File: src/rtl/uart_pkg.sv
// Shared UART definitions: default word width, the arbiter state encoding, and an index helper.
package uart_pkg;

  localparam int UART_WORD_WIDTH = 8;

  typedef enum logic [2:0] {
    S_IDLE,
    S_LOAD,
    S_STROBE,
    S_WAIT_BUSY,
    S_WAIT_DONE
  } arb_state_t;

  // Next index after idx in a ring of n entries.
  function automatic int unsigned wrap_inc(input int unsigned idx, input int unsigned n);
    return (idx + 32'd1 >= n) ? 32'd0 : idx + 32'd1;
  endfunction

endpackage

File: src/rtl/rr_picker.sv
// Combinational round-robin picker: first set request at or after ptr, wrapping at NUM_REQ-1.
module rr_picker #(
  parameter int  NUM_REQ = 4,
  localparam int IW      = $clog2(NUM_REQ)
) (
  input  logic [NUM_REQ-1:0] req,
  input  logic [IW-1:0]      ptr,
  output logic [NUM_REQ-1:0] grant,
  output logic [IW-1:0]      grant_idx,
  output logic               any_valid
);

  // cand_idx[k] is the requester at priority offset k from ptr; one spare bit absorbs the wrap.
  logic [IW-1:0] cand_idx [NUM_REQ];

  genvar gi;
  generate
    for (gi = 0; gi < NUM_REQ; gi++) begin : g_cand
      logic [IW:0] sum;
      assign sum = {1'b0, ptr} + (IW+1)'(gi);
      assign cand_idx[gi] = (sum >= (IW+1)'(NUM_REQ)) ? IW'(sum - (IW+1)'(NUM_REQ))
                                                      : sum[IW-1:0];
    end
  endgenerate

  always_comb begin
    grant     = '0;
    grant_idx = '0;
    any_valid = 1'b0;
    // Scan from the lowest priority up so the last hit is the closest to ptr.
    for (int k = NUM_REQ - 1; k >= 0; k--) begin
      if (req[cand_idx[k]]) begin
        grant_idx = cand_idx[k];
        any_valid = 1'b1;
      end
    end
    if (any_valid) begin
      grant[grant_idx] = 1'b1;
    end
  end

endmodule

File: src/rtl/uart_tx_arbiter.sv
// Round-robin arbiter sharing one uart_tx among NUM_REQ producers: captures the winner's word,
// runs the load/strobe/completion handshake with uart_tx, then re-arbitrates.
module uart_tx_arbiter
  import uart_pkg::*;
#(
  parameter int  NUM_REQ      = 4,
  parameter int  WORD_WIDTH   = UART_WORD_WIDTH,
  parameter int  BUSY_TIMEOUT = 16,
  localparam int IW           = $clog2(NUM_REQ),
  localparam int CW           = $clog2(BUSY_TIMEOUT)
) (
  input  logic                          clock,
  input  logic                          rst_n,
  input  logic [NUM_REQ-1:0]            req_valid,
  input  logic [NUM_REQ*WORD_WIDTH-1:0] req_data,
  output logic [NUM_REQ-1:0]            req_ready,
  input  logic                          tx_ready,
  output logic [WORD_WIDTH-1:0]         tx_data_in,
  output logic                          tx_data_valid,
  output logic [IW-1:0]                 grant_id,
  output logic                          busy,
  output logic                          timeout_err
);

  arb_state_t            state_reg, state_next;
  logic [IW-1:0]         rr_ptr_reg, rr_ptr_next;
  logic [IW-1:0]         grant_reg, grant_next;
  logic [WORD_WIDTH-1:0] data_reg, data_next;
  logic [CW-1:0]         cnt_reg, cnt_next;

  logic [NUM_REQ-1:0]    pick_grant;
  logic [IW-1:0]         pick_idx;
  logic                  pick_any;
  logic [IW-1:0]         ptr_after;
  logic [WORD_WIDTH-1:0] req_word [NUM_REQ];

  genvar gi;
  generate
    for (gi = 0; gi < NUM_REQ; gi++) begin : g_word
      assign req_word[gi] = req_data[gi*WORD_WIDTH +: WORD_WIDTH];
    end
  endgenerate

  rr_picker #(
    .NUM_REQ (NUM_REQ)
  ) u_picker (
    .req       (req_valid),
    .ptr       (rr_ptr_reg),
    .grant     (pick_grant),
    .grant_idx (pick_idx),
    .any_valid (pick_any)
  );

  // The requester just served drops to lowest priority.
  assign ptr_after = IW'(wrap_inc(32'(grant_reg), 32'(NUM_REQ)));

  always_ff @(posedge clock or negedge rst_n) begin
    if (!rst_n) begin
      state_reg  <= S_IDLE;
      rr_ptr_reg <= '0;
      grant_reg  <= '0;
      data_reg   <= '0;
      cnt_reg    <= '0;
    end else begin
      state_reg  <= state_next;
      rr_ptr_reg <= rr_ptr_next;
      grant_reg  <= grant_next;
      data_reg   <= data_next;
      cnt_reg    <= cnt_next;
    end
  end

  always_comb begin
    state_next  = state_reg;
    rr_ptr_next = rr_ptr_reg;
    grant_next  = grant_reg;
    data_next   = data_reg;
    cnt_next    = cnt_reg;
    timeout_err = 1'b0;
    case (state_reg)
      S_IDLE: begin
        if (tx_ready && pick_any) begin
          data_next  = req_word[pick_idx];
          grant_next = pick_idx;
          state_next = S_LOAD;
        end
      end
      S_LOAD: begin
        state_next = S_STROBE;
      end
      S_STROBE: begin
        cnt_next   = '0;
        state_next = S_WAIT_BUSY;
      end
      S_WAIT_BUSY: begin
        if (!tx_ready) begin
          state_next = S_WAIT_DONE;
        end else if (cnt_reg == CW'(BUSY_TIMEOUT - 1)) begin
          // uart_tx never accepted the strobe: give up on this word but keep rotation fair.
          timeout_err = 1'b1;
          rr_ptr_next = ptr_after;
          state_next  = S_IDLE;
        end else begin
          cnt_next = cnt_reg + 1'b1;
        end
      end
      S_WAIT_DONE: begin
        if (tx_ready) begin
          rr_ptr_next = ptr_after;
          state_next  = S_IDLE;
        end
      end
      default: begin
        state_next = S_IDLE;
      end
    endcase
  end

  // Gated by rst_n so no accept can leak out while reset is held.
  assign req_ready     = (rst_n && state_reg == S_IDLE && tx_ready) ? pick_grant : '0;
  assign tx_data_in    = data_reg;
  assign grant_id      = grant_reg;
  assign tx_data_valid = (state_reg == S_STROBE);
  assign busy          = (state_reg != S_IDLE);

endmodule
File: config.mk
export PLATFORM = asap7
export DESIGN_NAME = uart_tx_arbiter
export DESIGN_NICKNAME = d
export VERILOG_FILES = /design/src/rtl/uart_pkg.sv /design/src/rtl/rr_picker.sv /design/src/rtl/uart_tx_arbiter.sv
export SDC_FILE = /design/constraint.sdc
export NUM_CORES = 1
export LEC_CHECK = 0
export ABC_AREA = 1
export BUFFER_PORTS_ARGS = -buffer_cell BUFx2_ASAP7_75t_R
export CAP_MARGIN = 20
export CELL_PAD_IN_SITES_DETAIL_PLACEMENT = 0
export CELL_PAD_IN_SITES_GLOBAL_PLACEMENT = 1
export CORE_ASPECT_RATIO = 1.4
export CORE_UTILIZATION = 43
export CORNER = TC
export CTS_BUF_LIST = BUFx8_ASAP7_75t_R
export DETAILED_ROUTE_END_ITERATION = 6
export HOLD_SLACK_MARGIN = 6.0
export PLACE_DENSITY_LB_ADDON = 0.1
export SLEW_MARGIN = 20
export SYNTH_ARGS = -nofsm -noshare
export SYNTH_HDL_FRONTEND = slang
export SYNTH_SLANG_ARGS = --single-unit
File: constraint.sdc
# times in ps, capacitances in fF
create_clock -name clock -period 380 [get_ports clock]
set_clock_uncertainty 10 [all_clocks]
set_input_delay 19 -clock clock [delete_from_list [all_inputs] [get_ports clock]]
set_output_delay 19 -clock clock [all_outputs]
set_load 10 [all_outputs]
# Word level (Yosys, flattened, before mapping)
# Index checks and enable logic that the tools add are counted.
# W data, S select, Z words.
[word_totals]
wordCells = 93
output_inout_bits = 17
register_bits = 19
in_bits = 39
[classes]
bitwise = 1
n_addsub = 9
n_eq_ne = 11
reduce_logical = 12
n_lt_le_gt_ge = 12
muxes = 43
[op_table]
columns = ["op", "n"]
rows = [
  ["$mux W2", 12],
  ["$bmux W8 S2", 1],
  ["$mux W4", 4],
  ["$mux W8", 2],
  ["$ge A3 B3 Y1 const B", 5],
  ["$lt A2 B3 Y1 const B", 5],
  ["$pmux W3 S5", 1],
  ["$mux W1", 12],
  ["$mux W3", 4],
  ["$ne A2 B2 Y1 const B", 5],
  ["$bmux W1 S2", 4],
  ["$pmux W4 S2", 1],
  ["$sub A2 B1 Y2 const B", 4],
  ["$add A2 B1 Y3 const B", 2],
  ["$add A2 B2 Y3 const B", 2],
  ["$eq A3 B2 Y1 const B", 2],
  ["$reduce_and A3 Y1", 2],
  ["$add A4 B1 Y4 const B", 1],
  ["$eq A4 B4 Y1 const B", 1],
  ["$logic_and A1 B1 Y1", 4],
  ["$pmux W2 S2", 1],
  ["$reduce_and A4 Y1", 1],
  ["$reduce_bool A2 Y1", 2],
  ["$eq A3 B1 Y1 const B", 1],
  ["9 further kinds", 9],
]

# Longest topological paths before layout
# Gate-level depths: netlist (run 1).
[logic_depth]
ltp_word = 15
mapped_depth = 12

# Cells and area by module
# From an unflattened synthesis (run 1), not the netlist that was laid out.
[hier_totals]
hier_cells = 219
hier_area_um2 = 27.760
[by_module_without_submodules]
columns = ["mod", "n_inst", "cells_each", "area_each_um2"]
rows = [
  ["uart_tx_arbiter", 1, 170, 22.584],
  ["rr_picker", 1, 49, 5.176],
]

# Worst setup path after synthesis (run 1)
# Ideal clock, no wire load.
[synth_path]
path_kind = "reg2out"
startpoint = "register rr_ptr_reg[0]"
endpoint = "output req_ready[0]"
t_arrival_ps = 335.2
path_buffers = 2
path_stages_with_launch = 10
path_slack_ps = 15.8
path_cell_list = "DFFASRHQNx1 -> BUFx12f -> XOR2x1 -> NOR2x1 -> NOR2x1 -> NAND2x1 -> AOI21x1 -> INVx1 -> BUFx5 -> AND4x1"
[synth_via]
elab_chain_cells = 15
word_cells_on_any_way = 38
[synth_lines]
columns = ["item", "line_no", "source"]
rows = [
  ["start, declared", "uart_tx_arbiter.sv:26", "logic [IW-1:0] rr_ptr_reg, rr_ptr_next;"],
  ["start signal, assigned", "uart_tx_arbiter.sv:66", "rr_ptr_reg <= rr_ptr_next;"],
  ["$add A2 B2 Y3", "rr_picker.sv:20", "assign sum = {1'b0, ptr} + (IW+1)'(gi);"],
  ["$ge A3 B3 Y1 / $sub A2 B1 Y2 (equally long branches)", "rr_picker.sv:21", "assign cand_idx[gi] = (sum >= (IW+1)'(NUM_REQ)) ? IW'(sum - (IW+1)'(NUM_REQ))"],
  ["$mux W2", "rr_picker.sv:21", ""],
  ["$bmux W1 S2", "rr_picker.sv:32", "if (req[cand_idx[k]]) begin"],
  ["$mux W1 (implied by the code)", "rr_picker.sv:32", ""],
  ["$mux W2 (4 in a row)", "rr_picker.sv:32", ""],
  ["$lt A2 B3 Y1 (implied by the code) / $ge A2 B1 Y1 (equally long branches)", "rr_picker.sv:38", "grant[grant_idx] = 1'b1;"],
  ["$logic_and A1 B1 Y1 (implied by the code)", "rr_picker.sv:38", ""],
  ["$mux W1 (implied by the code)", "rr_picker.sv:38", ""],
  ["$demux W1 S2", "rr_picker.sv:38", ""],
  ["$mux W4 (*)", "rr_picker.sv:37", "if (any_valid) begin"],
  ["$mux W4 (*)", "uart_tx_arbiter.sv:120", "assign req_ready = (rst_n && state_reg == S_IDLE && tx_ready) ? pick_grant : '0;"],
  ["end, declared", "uart_tx_arbiter.sv:16", "output logic [NUM_REQ-1:0] req_ready,"],
]
# Every way passes the cells marked *; elsewhere a longest branch is shown, timed or not. The select of a mux whose other input is x is not followed.

# Worst setup path in the final report (run 1)
# Same ends and word-level chain as after synthesis.

==> impl_metrics.env, run 1 <==
export IMPL_ys_top_cells_by_area="DFFASRHQNx1 (25%), AOI21x1 (12%), NOR2x1 (10%), NAND3x1 (9.0%), OAI21x1 (7.0%)"
export IMPL_power_leakage_uw=0.0284
export IMPL_io_buffer_count=55
export IMPL_ios=56
export IMPL_area_growth_pct=37.5
export IMPL_path_buf_inv=4
export IMPL_wl_um=619
export IMPL_vias=2262
export IMPL_yosys_warnings=1
export IMPL_cpPeakStageDelay_ps=63
export IMPL_drive_gt1_share_pct=41.7
export IMPL_startpoint="rr_ptr_reg[0]"
export IMPL_worst_pin_slew_ps=89.5
export IMPL_n_antenna_cell=0
export IMPL_drc=0
export IMPL_cts_sinks=19
export IMPL_endpoint_kind="output port"
export IMPL_dp_final_hpwl_um=487
export IMPL_min_period_over_period_pct=98.1
export IMPL_worst_path_stages=11
export IMPL_ys_types=31
export IMPL_syn_inst=227
export IMPL_path_clk_slew_ps=15
export IMPL_grt_pass1_vias=2308
export IMPL_synth_top_area_share_pct=25.4
export IMPL_n_fill_cell=391
export IMPL_clock_path_buffers=2
export IMPL_yosys_area_top_type="DFFASRHQNx1"
export IMPL_wl_per_cell_um=1.50
export IMPL_final_util_pct=60.7
export IMPL_synthFlopType="DFFASRHQNx1"
export IMPL_clock_latency_ps=44
export IMPL_htreeDepth=1
export IMPL_maxCapViolations=0
export IMPL_fin_crit_ps=373
export IMPL_ir_drop_mv=5.40
export IMPL_status="finished clean"
export IMPL_switching_share_pct=52.7
export IMPL_startpoint_type="register"
export IMPL_cp_arrival_ps=344
export IMPL_yosysSeqAreaShare_pct=25.4
export IMPL_ant_nets=0
export IMPL_crit_slowest_cell="DFFASRHQNx1"
export IMPL_finalWorstSetupSlack_ps=7.40
export IMPL_rrSetupSlack_ps=13
export IMPL_criticalPathCategory="reg2out"
export IMPL_vias_per_cell=5.48
export IMPL_nets=383
export IMPL_powerDensity_nw_per_um2=23600
export IMPL_p_int_uw=436
export IMPL_first_pass_iters=3
export IMPL_p_sw_uw=486
export IMPL_synth_area_um2=28.4
export IMPL_rr_endpoint="tx_data_in[6]"
export IMPL_fmax_mhz=2680
export IMPL_clock_root_buffer="BUFx8"
export IMPL_gp_congestion=0.512
export IMPL_crit_family="simple AND/OR/NAND/NOR gates"
export IMPL_synth_avg_cell_area_um2=0.125
export IMPL_path_cells="BUFx6f, INVx4, NAND2x2, AOI21x1, NOR2x2, INVx1, AOI21x1, NOR2x2, NOR2x2, AND4x1, BUFx6f"
export IMPL_holdCritPathClass="in2reg"
export IMPL_rsz0062_at_grt="true"
export IMPL_start_util_pct=44.2
export IMPL_num_rows=35
export IMPL_tns_ps=0
export IMPL_cp_endpoint="req_ready[0]"
export IMPL_die_w_um=8.87
export IMPL_regArea_um2=7.20
export IMPL_initialDrtViolationCount=33
export IMPL_worst_path_most_repeated_cell="NOR2x2"
export IMPL_async_flop_share_pct=100
export IMPL_pwr_share_clk_pct=5.1
export IMPL_grt_first_pass_wirelength_mm=1.03
export IMPL_hold_viol_final=0
export IMPL_synth_seq_cells=19
export IMPL_largest_reg_flops=8
export IMPL_pre_cts_ws_ps=18.6
export IMPL_cts_tree="done"
export IMPL_r2r_start="rr_ptr_reg[0]"
export IMPL_multi_input_area_um2=18.3
export IMPL_grt_usage_pct=7.76
export IMPL_setup_viol=0
export IMPL_core_area_um2=64.3
export IMPL_max_slew_margin_pct=72.0
export IMPL_p_comb_share_pct=81.9
export IMPL_worst_path_max_fanout=6
export IMPL_finalMaxSlewViolations=0
export IMPL_die_h_um=11.6
export IMPL_worstRegToRegCells=14
export IMPL_cp_required_ps=351
export IMPL_grt_start_max_net_pins=21
export IMPL_cts_made_buffers=3
export IMPL_p_seq_share_pct=13.0
export IMPL_die_area_um2=103
export IMPL_grt_overflow=0
-- repair_timing --
action,in CTS,in global routing
endpoints found under the hold margin,28,0
pin swaps,2,9
setup buffers,7,11
gates resized for setup,15,10
hold buffers,19,0
endpoints found under the setup margin,4,11
cloned,1,1
-- cells in the final DEF, fill, tap and decap left out, types with 2 or more instances in the layout --
master,count
AND2x2,8
AND3x1,7
AND4x1,4
AO21x1,6
AO32x1,2
AOI21x1,29
BUFx2,71
BUFx3,25
BUFx6f,8
BUFx8,3
DFFASRHQNx1,19
INVx1,34
NAND2x1,11
NAND2x2,10
NAND3x1,16
NOR2x1,31
NOR2x2,7
OA21x2,6
OAI21x1,17
OR3x1,2
TIEHIx1,19
XOR2x2,2
-- cell usage after synthesis, types with 2 or more instances --
master,number
OAI21x1,17
DFFASRHQNx1,19
NOR2x2,4
OA21x2,6
BUFx12f,2
XOR2x2,2
AOI21x1,29
NAND2x1,15
AND4x1,4
AO32x1,2
AND3x1,7
AND2x2,8
NOR2x1,34
NAND2x2,6
OR3x1,2
BUFx6f,2
AO21x1,6
INVx1,34
NAND3x1,16
-- how the worst min path moves through the flow --
stage                 start            end  slack (ps)  cells past startpoint
2_1_floorplan         rst_n     cnt_reg[0]         -12                      0
3_3_place_gp          rst_n  tx_data_in[6]          26                      1
3_5_place_dp          rst_n  tx_data_in[6]          28                      1
4_1_cts        req_data[11]  tx_data_in[3]           6                      5
5_1_grt        req_data[11]  tx_data_in[3]           8                      5
6_report       req_data[11]  tx_data_in[3]           5                      5
-- through the flow --
| stage | cells | power [uW] | area (um2) | hold slack, ps |
|---|---|---|---|---|
| detailed placement | 370 | 748 | 34.5 | 27.7 |
| global placement | 370 | 749 | 34.5 | 26.4 |
| floorplan | 245 | 693 | 29.2 | -12.2 |
| global route | 413 | 962 | 39.1 | 7.50 |
| finish | 413 | 922 | 39.1 | 5.22 |
| CTS | 401 | 859 | 37.6 | 6.18 |
-- layout make-up --
class	count	share of cell area [%]
clock buffers	3	1.34
clock inverters	1	0.112
inverters	35	4.11
multi-input cells	162	46.8
flip-flops and latches	19	18.4
well taps	70	5.23
tie cells	19	2.13
repair buffers	104	21.8
-- power by group through the flow --
stage                     combinational, uW  sequential, uW  clock [uW]
after floorplan                         572             121           0
after global placement                  626             123           0
after detailed placement                626             123           0
after CTS                               691             121        47.3
after global routing                    790             123        49.5
final                                   755             120        47.1
-- worst min-delay path: cells and delay by family --
family,cells,cell delay (ps)
AND/OR/NAND/NOR,1,11
AO/OA/AOI/OAI,3,26
buffers and inverters,1,16
-- cells by family after synthesis --
family | count (synthesis) | share of synthesized area [%]
simple gates | 96 | 35.9
compound gates | 62 | 24.7
buf+inv | 45 | 11.6
flops | 19 | 25.4
xor+xnor | 4 | 2.31
other cells | 1 | 0.154
-- routing by layer --
metal	up-vias	wire, um	GRT usage [%]
M5	0	22	2.45
M2	1198	218	15.3
M1	946	-	-
M3	94	338	17.3
M7	-	0	0
M6	0	0	0
M4	24	39	2.38
Note: power is estimated with default switching activity, not from simulation.
==> run 2, diff against run 1 <==
- CORE_ASPECT_RATIO: 1.4 -> default
- RECOVER_POWER: default -> 100
==> run 2 against run 1 <==
Compared with the run above: critical path type unchanged; cell area shrank 3.4%; clock power grew 0.8%; critical endpoint unchanged; sequential cell count unchanged; sequential share of layout area is 0.65 points higher; largest cell class unchanged; largest power group unchanged; fmax up 0.40%.
==> impl_metrics.env, run 2 (same netlist as run 1, synthesis figures left out) <==
export IMPL_path_clk_slew_ps=15
export IMPL_grt_first_pass_wirelength_um=963
export IMPL_p_comb_share_pct=80.9
export IMPL_p_int_uw=409
export IMPL_die_w_um=10.1
export IMPL_p_seq_share_pct=13.6
export IMPL_cp_arrival_ps=342
export IMPL_place_area_um2=34.1
export IMPL_fin_crit_ps=371
export IMPL_rr_endpoint="tx_data_in[5]"
export IMPL_clock_root_buffer="BUFx8"
export IMPL_die_h_um=10.1
export IMPL_cp_required_ps=351
export IMPL_switching_share_pct=53.4
export IMPL_nets=374
export IMPL_drc=0
export IMPL_cts_tree="done"
export IMPL_first_pass_iters=3
export IMPL_final_cell_mix="BUFx2 (69), INVx1 (33), NOR2x1 (33)"
export IMPL_rsz0062_at_grt="true"
export IMPL_cpPeakStageDelay_ps=65
export IMPL_ios=56
export IMPL_min_period_over_period_pct=97.7
export IMPL_endpoint_kind="output port"
export IMPL_holdCritPathClass="in2reg"
export IMPL_area_growth_pct=32.9
export IMPL_clock_latency_ps=45
export IMPL_mostFrequentLayoutCell="BUFx2"
export IMPL_vias=2232
export IMPL_path_buf_inv=3
export IMPL_finalMaxSlewViolations=0
export IMPL_dp_final_hpwl_um=452
export IMPL_worst_pin_slew_ps=82.9
export IMPL_ir_drop_mv=5.98
export IMPL_grt_pass1_vias=2223
export IMPL_tns_ps=0
export IMPL_r2r_start="rr_ptr_reg[0]"
export IMPL_path_cells="BUFx6f, BUFx6f, NAND2x2, NAND2x2, NOR2x1, NOR2x1, AOI21x1, NOR2x2, NOR2x2, AND4x1, BUFx6f"
export IMPL_crit_family="simple AND/OR/NAND/NOR gates"
export IMPL_setup_viol=0
export IMPL_criticalPathCategory="reg2out"
export IMPL_worst_path_max_fanout=5
export IMPL_cts_made_buffers=3
export IMPL_startpoint_type="register"
export IMPL_wl_um=562
export IMPL_grt_start_max_net_pins=20
export IMPL_final_cell_area_um2=37.7
export IMPL_worstHoldStart="req_data[12]"
export IMPL_clock_path_buffers=2
export IMPL_largest_reg_flops=8
export IMPL_vias_per_cell=5.69
export IMPL_initialDrtViolationCount=19
export IMPL_core_area_um2=63.4
export IMPL_power_leakage_uw=0.0274
export IMPL_cts_sinks=19
export IMPL_worstHoldEndpoint="tx_data_in[4]"
export IMPL_drive_gt1_share_pct=39.2
export IMPL_wl_per_cell_um=1.43
export IMPL_gp_congestion=0.571
export IMPL_n_fill_cell=396
export IMPL_crit_slowest_cell="DFFASRHQNx1"
export IMPL_powerDensity_nw_per_um2=23300
export IMPL_worst_path_most_repeated_cell="BUFx6f"
export IMPL_fmax_mhz=2690
export IMPL_io_buffer_count=55
export IMPL_grt_usage_pct=7.34
export IMPL_grt_overflow=0
export IMPL_whs_ps=6.52
export IMPL_maxCapViolations=0
export IMPL_n_antenna_cell=0
export IMPL_num_rows=29
export IMPL_die_area_um2=103
export IMPL_max_slew_margin_pct=74.1
export IMPL_worstRegToRegCells=14
export IMPL_status="finished clean"
export IMPL_final_util_pct=59.5
export IMPL_htreeDepth=1
export IMPL_start_util_pct=44.8
export IMPL_pwr_share_clk_pct=5.4
export IMPL_hold_viol_final=0
export IMPL_ant_nets=0
export IMPL_holdPathStages=5
export IMPL_rrSetupSlack_ps=14
export IMPL_p_sw_uw=470
run 2: changes by cell type in the layout (fill, tap and decap cells not counted):
cell / delta
NAND2x2: -2
BUFx3: -7
INVx2: +1
NAND2x1: +2
NOR2x2: -2
INVx1: -1
NOR2x1: +2
BUFx2: -2
run 2: routing by layer:
metal / vias up / routed length (um) / global-route usage (%) / part of all wire, %
M1: 928 / - / - / -
M2: 1164 / 213 / 15.9 / 38
M3: 103 / 273 / 14.7 / 49
M4: 37 / 40 / 1.99 / 7.1
M5: 0 / 34 / 3.13 / 6.0
M6: 0 / 0 / 0 / 0
M7: - / 0 / 0 / 0
run 2: layout make-up:
cell class	instances	area [um2]	area share [%]
inverters	35	1.60	4.25
tie cells	19	0.831	2.20
multi-input cells	162	18.1	47.8
clock buffers	3	0.525	1.39
repair buffers	95	7.77	20.6
well taps	58	1.69	4.48
flip-flops and latches	19	7.20	19.1
clock inverters	1	0.0583	0.155
run 2: worst max-delay path by stage:
stage / from / to / slack, ps / cells after the start
after floorplan: rr_ptr_reg[0] / req_ready[0] / 16 / 9
after CTS: rr_ptr_reg[0] / req_ready[0] / 2 / 11
final: rr_ptr_reg[0] / req_ready[0] / 9 / 11
after detailed placement: rr_ptr_reg[0] / tx_data_in[4] / 14 / 13
after global placement: rr_ptr_reg[0] / tx_data_in[4] / 17 / 13
after global routing: rr_ptr_reg[0] / req_ready[0] / -5 / 11
run 2: power by group through the flow:
stage | registers, uW | clock network (uW) | logic [uW]
2_1_floorplan | 121 | 0 | 572
3_3_place_gp | 123 | 0 | 620
3_5_place_dp | 123 | 0 | 619
4_1_cts | 121 | 48.2 | 672
5_1_grt | 122 | 50.0 | 745
6_report | 120 | 47.5 | 712
run 2: worst min-delay path, delay by kind of cell:
kind | cells | cell delay (ps)
and+or+nand+nor | 1 | 13
AOI/OAI and AO/OA | 3 | 27
buffers and inverters | 1 | 16
run 2: repair_timing:
| action | in CTS | in global routing |
|---|---|---|
| gates resized for setup | 16 | 5 |
| cloned | 1 | 0 |
| setup buffers | 5 | 8 |
| hold endpoints to repair | 28 | 0 |
| pin swaps | 2 | 6 |
| setup endpoints to repair | 4 | 9 |
| hold buffers | 17 | 0 |
run 2: through the flow:
stage | total power, uW | setup slack [ps] | cells
CTS | 841 | 2.14 | 384
detailed placement | 742 | 13.7 | 357
finish | 879 | 8.87 | 392
global route | 917 | -5.24 | 392
floorplan | 693 | 15.8 | 245
global placement | 742 | 16.6 | 357
==> run 3, diff against run 2 <==
- CORE_MARGIN: default -> 1.5
==> run 3 against run 2 <==
Compared with the run above: cell area fell by 0.19%; critical path depth did not move; count of clock-buffer cells in the layout did not move; largest cell class unchanged; combinational power fell by 2%; non-clock buffer count fell by 3; utilization fell by 0.11 points; fmax fell by 1.0%; global-route usage fell by 1.3 points; first-iteration DRC count did not move; register-to-register slack improved by 2 ps.
==> impl_metrics.env, run 3 (same netlist as run 1, synthesis figures left out) <==
export IMPL_status="finished clean"
export IMPL_clock_path_buffers=2
export IMPL_fin_crit_ps=375
export IMPL_maxCapViolations=0
export IMPL_cpPeakStageDelay_ps=65
export IMPL_n_fill_cell=386
export IMPL_cp_arrival_ps=346
export IMPL_first_pass_iters=2
export IMPL_p_sw_uw=467
export IMPL_drc=0
export IMPL_total_power_uw=863
export IMPL_grt_usage_pct=6.06
export IMPL_initialDrtViolationCount=19
export IMPL_n_antenna_cell=0
export IMPL_ios=56
export IMPL_r2r_start="rr_ptr_reg[0]"
export IMPL_endpoint_kind="output port"
export IMPL_rsz0062_at_grt="true"
export IMPL_finalMaxSlewViolations=0
export IMPL_path_clk_slew_ps=16
export IMPL_path_buf_inv=3
export IMPL_ir_drop_mv=5.90
export IMPL_p_int_uw=396
export IMPL_wl_per_cell_um=1.53
export IMPL_path_cells="BUFx6f, BUFx6f, NAND2x2, NAND2x2, NOR2x1, NOR2x1, AOI21x1, NOR2x2, NOR2x2, AND4x1, BUFx6f"
export IMPL_io_buffer_count=55
export IMPL_worst_path_most_repeated_cell="BUFx6f"
export IMPL_dp_cells=356
export IMPL_worst_pin_slew_ps=86.8
export IMPL_grt_overflow=0
export IMPL_routed_top_layer="M5"
export IMPL_core_area_um2=63.4
export IMPL_max_slew_margin_pct=72.9
export IMPL_worstHoldStart="req_data[10]"
export IMPL_finalWorstSetupSlack_ps=5.09
export IMPL_die_w_um=11.1
export IMPL_num_rows=29
export IMPL_crit_family="simple AND/OR/NAND/NOR gates"
export IMPL_die_area_um2=124
export IMPL_rrSetupSlack_ps=16
export IMPL_criticalPathCategory="reg2out"
export IMPL_start_util_pct=44.8
export IMPL_worstHoldEndpoint="tx_data_in[2]"
export IMPL_holdPathStages=5
export IMPL_hold_viol_final=0
export IMPL_cts_sinks=19
export IMPL_vias=2251
export IMPL_grt_start_max_net_pins=20
export IMPL_htreeDepth=1
export IMPL_drive_gt1_share_pct=39.3
export IMPL_p_seq_share_pct=13.6
export IMPL_pwr_share_clk_pct=5.5
export IMPL_pre_cts_ws_ps=17.4
export IMPL_nets=371
export IMPL_switching_share_pct=54.1
export IMPL_die_h_um=11.1
export IMPL_setup_viol=0
export IMPL_mostFrequentLayoutCell="BUFx2"
export IMPL_grt_pass1_vias=2195
export IMPL_rr_endpoint="tx_data_in[7]"
export IMPL_holdCritPathClass="in2reg"
export IMPL_largest_reg_flops=8
export IMPL_wl_m2_um=245
export IMPL_clock_root_buffer="BUFx8"
export IMPL_min_period_over_period_pct=98.7
export IMPL_gp_congestion=0.538
export IMPL_fmax_mhz=2670
export IMPL_clock_latency_ps=45
export IMPL_p_comb_share_pct=80.9
export IMPL_powerDensity_nw_per_um2=22900
export IMPL_m4_length_um=38
export IMPL_power_leakage_uw=0.0272
export IMPL_ant_nets=0
export IMPL_cp_required_ps=351
export IMPL_startpoint_type="register"
export IMPL_wl_m3_um=266
export IMPL_vias_per_cell=5.79
export IMPL_final_cells=389
export IMPL_cts_made_buffers=3
export IMPL_worstRegToRegCells=14
export IMPL_final_cell_mix="BUFx2 (70), INVx1 (34), NOR2x1 (32)"
export IMPL_area_growth_pct=32.6
export IMPL_wl_um=595
export IMPL_crit_slowest_cell="DFFASRHQNx1"
export IMPL_cts_tree="done"
export IMPL_grt_first_pass_wirelength_um=985
export IMPL_worst_path_max_fanout=6
export IMPL_dp_final_hpwl_um=485
[run 3: cell count changes in the layout (fill, tap and decap cells not counted), sizes merged]
cell | previous run | this run
BUF | 98 | 95
[run 3: worst max path at each step]
stage,startpoint,endpoint,slack (ps),cells after the start
5_1_grt,rr_ptr_reg[0],req_ready[0],-4,11
3_5_place_dp,rr_ptr_reg[0],tx_data_in[4],17,13
2_1_floorplan,rr_ptr_reg[0],req_ready[0],16,9
3_3_place_gp,rr_ptr_reg[0],tx_data_in[2],20,13
4_1_cts,rr_ptr_reg[0],req_ready[2],0.9,11
6_report,rr_ptr_reg[0],req_ready[0],5,11
[run 3: layout make-up]
class                           count  area (um2)  area share, %
Timing Repair Buffer               92        7.52           20.0
Tie cell                           19       0.831           2.21
Multi-Input combinational cell    162        18.2           48.4
Clock inverter                      1      0.0437          0.116
Clock buffer                        3       0.525           1.39
Tap cell                           58        1.69           4.49
Inverter                           35        1.62           4.30
Sequential cell                    19        7.20           19.1
[run 3: routing by layer]
metal | GRT usage [%] | vias to the layer above
M1 | - | 922
M2 | 13.7 | 1191
M3 | 11.5 | 102
M4 | 1.30 | 36
M5 | 3.02 | 0
M6 | 0 | 0
M7 | 0 | -
[run 3: worst min-delay path, cell delays in order]
cell	delay [ps]
BUFx2	15
OAI21x1	7
AOI21x1	9
NOR2x1	14
AOI21x1	10
[run 3: stage by stage]
stage                     instance area [um2]  hold WS (ps)  TNS, ps  util, %
after floorplan                          29.2         -12.2        0        -
after global placement                   34.0          28.2        0     53.6
after detailed placement                 34.0          28.1        0     53.6
after CTS                                36.9          7.02        0     58.3
after global routing                     37.7          9.01    -7.40     59.4
final                                    37.7          7.34        0     59.4
[run 3: timing repair]
action / in CTS / in global routing
setup endpoints to repair: 4 / 6
cloned: 1 / 0
pin swaps: 2 / 9
hold endpoints to repair: 28 / 0
setup buffers: 5 / 5
hold buffers: 18 / 0
gates resized for setup: 19 / 7
[run 3: power groups by stage]
stage          Combinational (uW)  Clock, uW  Sequential (uW)
5_1_grt                       732       49.3              120
3_5_place_dp                  616          0              123
4_1_cts                       677       47.6              118
3_3_place_gp                  616          0              123
2_1_floorplan                 572          0              121
6_report                      698       47.3              117
